==> src/rtl/env_vca.sv <==
// Per-voice ADSR envelope generator feeding a two-stage VCA on the oscillator stream.
// Optional build macro: ENV_EXP_RELEASE_EN selects an exponential-like release tail.
package constants;
  parameter int SYNTH_WIDTH = 16;
endpackage

module env_vca #(
  parameter int WIDTH     = constants::SYNTH_WIDTH,
  parameter int RATE_BITS = 24
) (
  input  logic                    clk_in,
  input  logic                    rst_in,
  input  logic                    tick_in,
  input  logic                    gate_in,
  input  logic [RATE_BITS-1:0]    attack_rate_in,
  input  logic [RATE_BITS-1:0]    decay_rate_in,
  input  logic [7:0]              sustain_level_in,
  input  logic [RATE_BITS-1:0]    release_rate_in,
  input  logic signed [WIDTH-1:0] sample_in,
  output logic signed [WIDTH-1:0] val_out,
  output logic [23:0]             env_out,
  output logic [2:0]              state_out,
  output logic                    active_out
);

  typedef enum logic [2:0] {
    ST_IDLE    = 3'd0,
    ST_ATTACK  = 3'd1,
    ST_DECAY   = 3'd2,
    ST_SUSTAIN = 3'd3,
    ST_RELEASE = 3'd4
  } state_t;

  state_t      state_q, state_d;
  logic [23:0] env_q, env_d;
  logic        gate_q;

  logic [23:0] atk_rate, dec_rate, rel_rate, sus_tgt;
  logic [24:0] att_sum, dec_floor, rel_step;
  logic        rise, fall;

  assign atk_rate  = 24'(attack_rate_in);
  assign dec_rate  = 24'(decay_rate_in);
  assign rel_rate  = 24'(release_rate_in);
  assign sus_tgt   = {3{sustain_level_in}};
  assign rise      = gate_in & ~gate_q;
  assign fall      = ~gate_in & gate_q;
  assign att_sum   = {1'b0, env_q} + {1'b0, atk_rate};
  assign dec_floor = {1'b0, sus_tgt} + {1'b0, dec_rate};
`ifdef ENV_EXP_RELEASE_EN
  assign rel_step  = {6'd0, env_q[23:5]} + {1'b0, rel_rate};
`else
  assign rel_step  = {1'b0, rel_rate};
`endif

  always_ff @(posedge clk_in or negedge rst_in) begin
    if (!rst_in) begin
      state_q <= ST_IDLE;
      env_q   <= '0;
      gate_q  <= 1'b0;
    end else begin
      state_q <= state_d;
      env_q   <= env_d;
      gate_q  <= gate_in;
    end
  end

  // Gate edges take priority over the tick: the envelope does not step on an edge cycle.
  always_comb begin
    state_d = state_q;
    env_d   = env_q;
    if (rise) begin
      state_d = ST_ATTACK;
    end else if (fall) begin
      if (state_q == ST_ATTACK || state_q == ST_DECAY || state_q == ST_SUSTAIN)
        state_d = ST_RELEASE;
    end else if (tick_in) begin
      case (state_q)
        ST_IDLE: env_d = '0;
        ST_ATTACK: begin
          if (att_sum[24]) begin
            env_d   = '1;
            state_d = ST_DECAY;
          end else begin
            env_d = att_sum[23:0];
          end
        end
        ST_DECAY: begin
          if ({1'b0, env_q} <= dec_floor) begin
            env_d   = sus_tgt;
            state_d = ST_SUSTAIN;
          end else begin
            env_d = env_q - dec_rate;
          end
        end
        ST_SUSTAIN: env_d = sus_tgt;
        ST_RELEASE: begin
          if ({1'b0, env_q} <= rel_step) begin
            env_d   = '0;
            state_d = ST_IDLE;
          end else begin
            env_d = env_q - rel_step[23:0];
          end
        end
        default: begin
          env_d   = '0;
          state_d = ST_IDLE;
        end
      endcase
    end
  end

  always_comb begin
    state_out  = state_q;
    env_out    = env_q;
    active_out = (state_q != ST_IDLE);
  end

  // VCA: gain reaches exactly 0x10000 at full-scale envelope so unity passes unchanged.
  logic signed [WIDTH-1:0]  sample_s1_q;
  logic [16:0]              gain_s1_q, gain_d;
  logic signed [WIDTH-1:0]  val_q, val_d;
  logic signed [WIDTH+17:0] prod;
  logic                     prod_unused;

  assign gain_d      = {1'b0, env_q[23:8]} + {16'd0, env_q[23]};
  assign prod        = $signed({{18{sample_s1_q[WIDTH-1]}}, sample_s1_q})
                     * $signed({{(WIDTH+1){1'b0}}, gain_s1_q});
  assign val_d       = prod[WIDTH+15:16];
  assign prod_unused = ^{prod[WIDTH+17:WIDTH+16], prod[15:0]};

  always_ff @(posedge clk_in or negedge rst_in) begin
    if (!rst_in) begin
      sample_s1_q <= '0;
      gain_s1_q   <= '0;
      val_q       <= '0;
    end else begin
      sample_s1_q <= sample_in;
      gain_s1_q   <= gain_d;
      val_q       <= val_d;
    end
  end

  assign val_out = val_q;

endmodule

==> config.mk <==
export PLATFORM = ihp-sg13g2
export DESIGN_NAME = env_vca
export DESIGN_NICKNAME = d
export VERILOG_FILES = /design/src/rtl/env_vca.sv
export SDC_FILE = /design/constraint.sdc
export NUM_CORES = 1
export LEC_CHECK = 0
export BUFFER_PORTS_ARGS = -buffer_cell sg13g2_buf_2
export CORE_UTILIZATION = 33
export DETAILED_ROUTE_END_ITERATION = 7
export SYNTH_ARGS = -nofsm -noshare
export SYNTH_HDL_FRONTEND = slang
export SYNTH_SLANG_ARGS = --single-unit
==> constraint.sdc <==
create_clock -name clk_in -period 11.26 [get_ports clk_in]
set_clock_uncertainty 0.15 [all_clocks]
set_input_delay 0.563 -clock clk_in [delete_from_list [all_inputs] [get_ports clk_in]]
set_output_delay 0.563 -clock clk_in [all_outputs]
set_load 0.02 [all_outputs]
==> summary.md <==
| Metric | Value |
|---|---|
| Initial DRC Count | `~1.4k` |
| Tightest Hold Check Type | `reg -> reg` |
| CP Data Arrival Time | `4.86 ns` |
| Total GRT Usage | `0.08025` |
| Rel. slew slack | `0.8056` |
| Tcrit/Tclk final | `0.4364` |
| Die H | `around 370 µm` |
| Measured slew at the worst slew-check pin | `0.4875 ns` |
| Most common library cell in the layout ignoring fill and taps | `nand2_1` |
| Synth warn | `1` |
| Max-fanout violation count | `1` |
| Final setup viols | `0` |
| Sum of negative setup slack | `0 ns` |
| Core footprint | `109,400 µm²` |
| Io pins | `144` |
| Largest net degree at the start of global routing | `17` |
| Metal4 wire len | `just over 5000 µm` |
| Crit-path max FO | `8` |
| Routed Antenna Nets | `0` |
| Metal3 Wirelength | `37,370 µm` |
| RD Place Congestion | `roughly 0.56` |
| Initial Util | `0.3346` |
| Ratio of cells with drive above 1 in the final layout | `0.05183` |
| Crit-path slowest cell | `nor4_1` |
| Area growth, synth to finish | `0.4114%` |
| Hold Violations, Final | `0` |
| F_max | `203.5 MHz` |
| Initial antenna violation count | `0` |
| Clock Latency Late Sink | `0.24 ns` |
| Most frequent cells in the layout | `nand2_1, xnor2_1, o21ai_1` |
| Final nets | `3,456` |
| Resized cells post-CTS | `0` |
| GRT overflow | `0` |
| Die X | `368.0 µm` |
| Estimated wirelength of the detail-placed design | `73,150 µm` |
| Critical path class | `reg -> reg` |
| Startpoint types | `flop` |
| Clock sinks | `77` |
| Drc violations | `0` |
| Synth Register Bits | `77` |
| Total setup buffers inserted after CTS | `0` |
| RSZ-0062 raised after global routing | `no` |
| Via total after detailed routing | `roughly 22k` |
| Failing checks | `max-fanout violations` |
| CTS Root Cell | `buf_16` |
| Worst Path Required | `11.21 ns` |
| Metal2 WL | `about 43,000 µm` |
| 1st-pass router iterations | `5` |
| Diodes inserted | `0` |
| Vias in the first global route | `20.38k` |
| Final min period | `about 4.9 ns` |
| Part of the Yosys area used for sequential elements | `0.1031` |
| Htree depth | `4` |
| Rows | `87` |
| DR vias/cell | `6.432` |
| WL final | `85,800 µm` |
| Synthesized area | `36,600 µm²` |
| First-pass GRT wire length | `about 130,000 µm` |
| Tapcell count | `0` |
| Yosys cell types | `34` |
| Status | `complete, but fails checks` |
| WL/cell | `25.56 µm` |
| Max-slew violation count | `0` |
| Max incr delay on CP | `0.45 ns` |
| Max-Cap Viols | `0` |
| Syn Nets | `3,429` |
| CP Capture Type | `flop` |
| Mean Syn Cell Area | `roughly 11 µm²` |
| CTS Buf Count | `17` |
| Max Buffers Root-to-Sink | `2` |
| Post-cts hold buffer count | `0` |
| Port Buffer Count | `143` |
| Clock transition at path regs | `0.03 ns` |
| Synthesized instance count | `3,329` |
| TritonCTS clock tree | `built` |
| Die area | `135,500 µm²` |
final timing paths:
path | startpoint | to | slack (ns) | cells past startpoint
setup / recovery | sample_s1_q[2] | val_out[15] | 6.35 | 27
min in group asynchronous | rst_in | env_out[17] | 0.45 | 1
hold reg to reg | env_out[14] | gain_s1_q[6] | 0.14 | 1
hold / removal | env_out[14] | gain_s1_q[6] | 0.14 | 1
max in group asynchronous | rst_in | sample_s1_q[0] | 9.67 | 4
setup reg to reg | sample_s1_q[2] | val_out[15] | 6.35 | 27
registers in the layout, indices dropped and copies added, names as in the netlist:
register	count
gate_q	1
env_out	24
gain_s1_q	17
sample_s1_q	16
val_out	16
state_out	3
metal layers:
| layer | part of all wire | global-route usage |
|---|---|---|
| Metal2 | 0.50 | 0.1978 |
| Metal5 | 0.00079 | 0 |
| Metal4 | 0.059 | 0.002166 |
| Metal3 | 0.44 | 0.1278 |
cells in the mapped netlist, drive strengths merged:
master | n | area (µm²)
nor2 | 247 | 1807
nand4 | 53 | 577.0
nand3b | 12 | 152.4
a21o | 76 | 965.3
or3 | 15 | 190.5
nor2b | 52 | 471.7
and4 | 7 | 101.6
nor4 | 24 | 272.2
a22oi | 84 | 911.3
mux2 | 21 | 381.0
xnor2 | 486 | 7054
o21ai | 329 | 2985
nand2b | 90 | 816.5
nand3 | 63 | 571.5
a221oi | 60 | 870.9
or4 | 5 | 72.58
dfrbpq | 77 | 3772
and2 | 108 | 979.8
and3 | 21 | 266.7
buf | 324 | 3306
inv | 123 | 669.5
a21oi | 229 | 2105
nor3 | 62 | 562.5
nand2 | 516 | 3759
xor2 | 139 | 2018
or2 | 106 | 961.6
cell type report:
class / count / area, µm²
fillers: 7562 / 72640
multi-input cells: 2805 / 28860
flip-flops and latches: 77 / 3772
repair buffers: 332 / 2669
clock buffers: 17 / 771.1
inverters: 123 / 669.5
clock inverters: 3 / 16.33
worst max-delay path, delay by kind of cell, from the launching register on:
family	cells	cell delay, ns
XOR/XNOR	5	0.83
flip-flops	1	0.25
AND/OR/NAND/NOR	9	1.38
buffers and inverters	2	0.42
AO/OA/AOI/OAI	11	1.74
cells by family (layout without fill, tap and decap cells):
kind of cell,count (synthesis),after routing,synth area share
compound gates,778,778,0.2141
xor+xnor,625,625,0.2479
mux,21,21,0.01041
simple gates,1381,1381,0.3159
buf+inv,447,475,0.1086
flops,77,77,0.1031
stage by stage:
step                      worst slack, ns  instances  hold WS (ns)  instance area, µm²    util
after floorplan                     7.212       3329        0.2074               36600       -
after global placement              6.224       3337        0.1237               35970  0.3288
after detailed placement            6.204       3337        0.1284               35970  0.3288
after CTS                           6.364       3357        0.1351               36750  0.3360
after global routing                5.790       3357        0.1442               36750  0.3360
final                               6.346       3357        0.1387               36750  0.3360
Power is left out: the tool's default activity adds up to more than one toggle a clock period on the data nets, which glitch-free logic cannot reach.
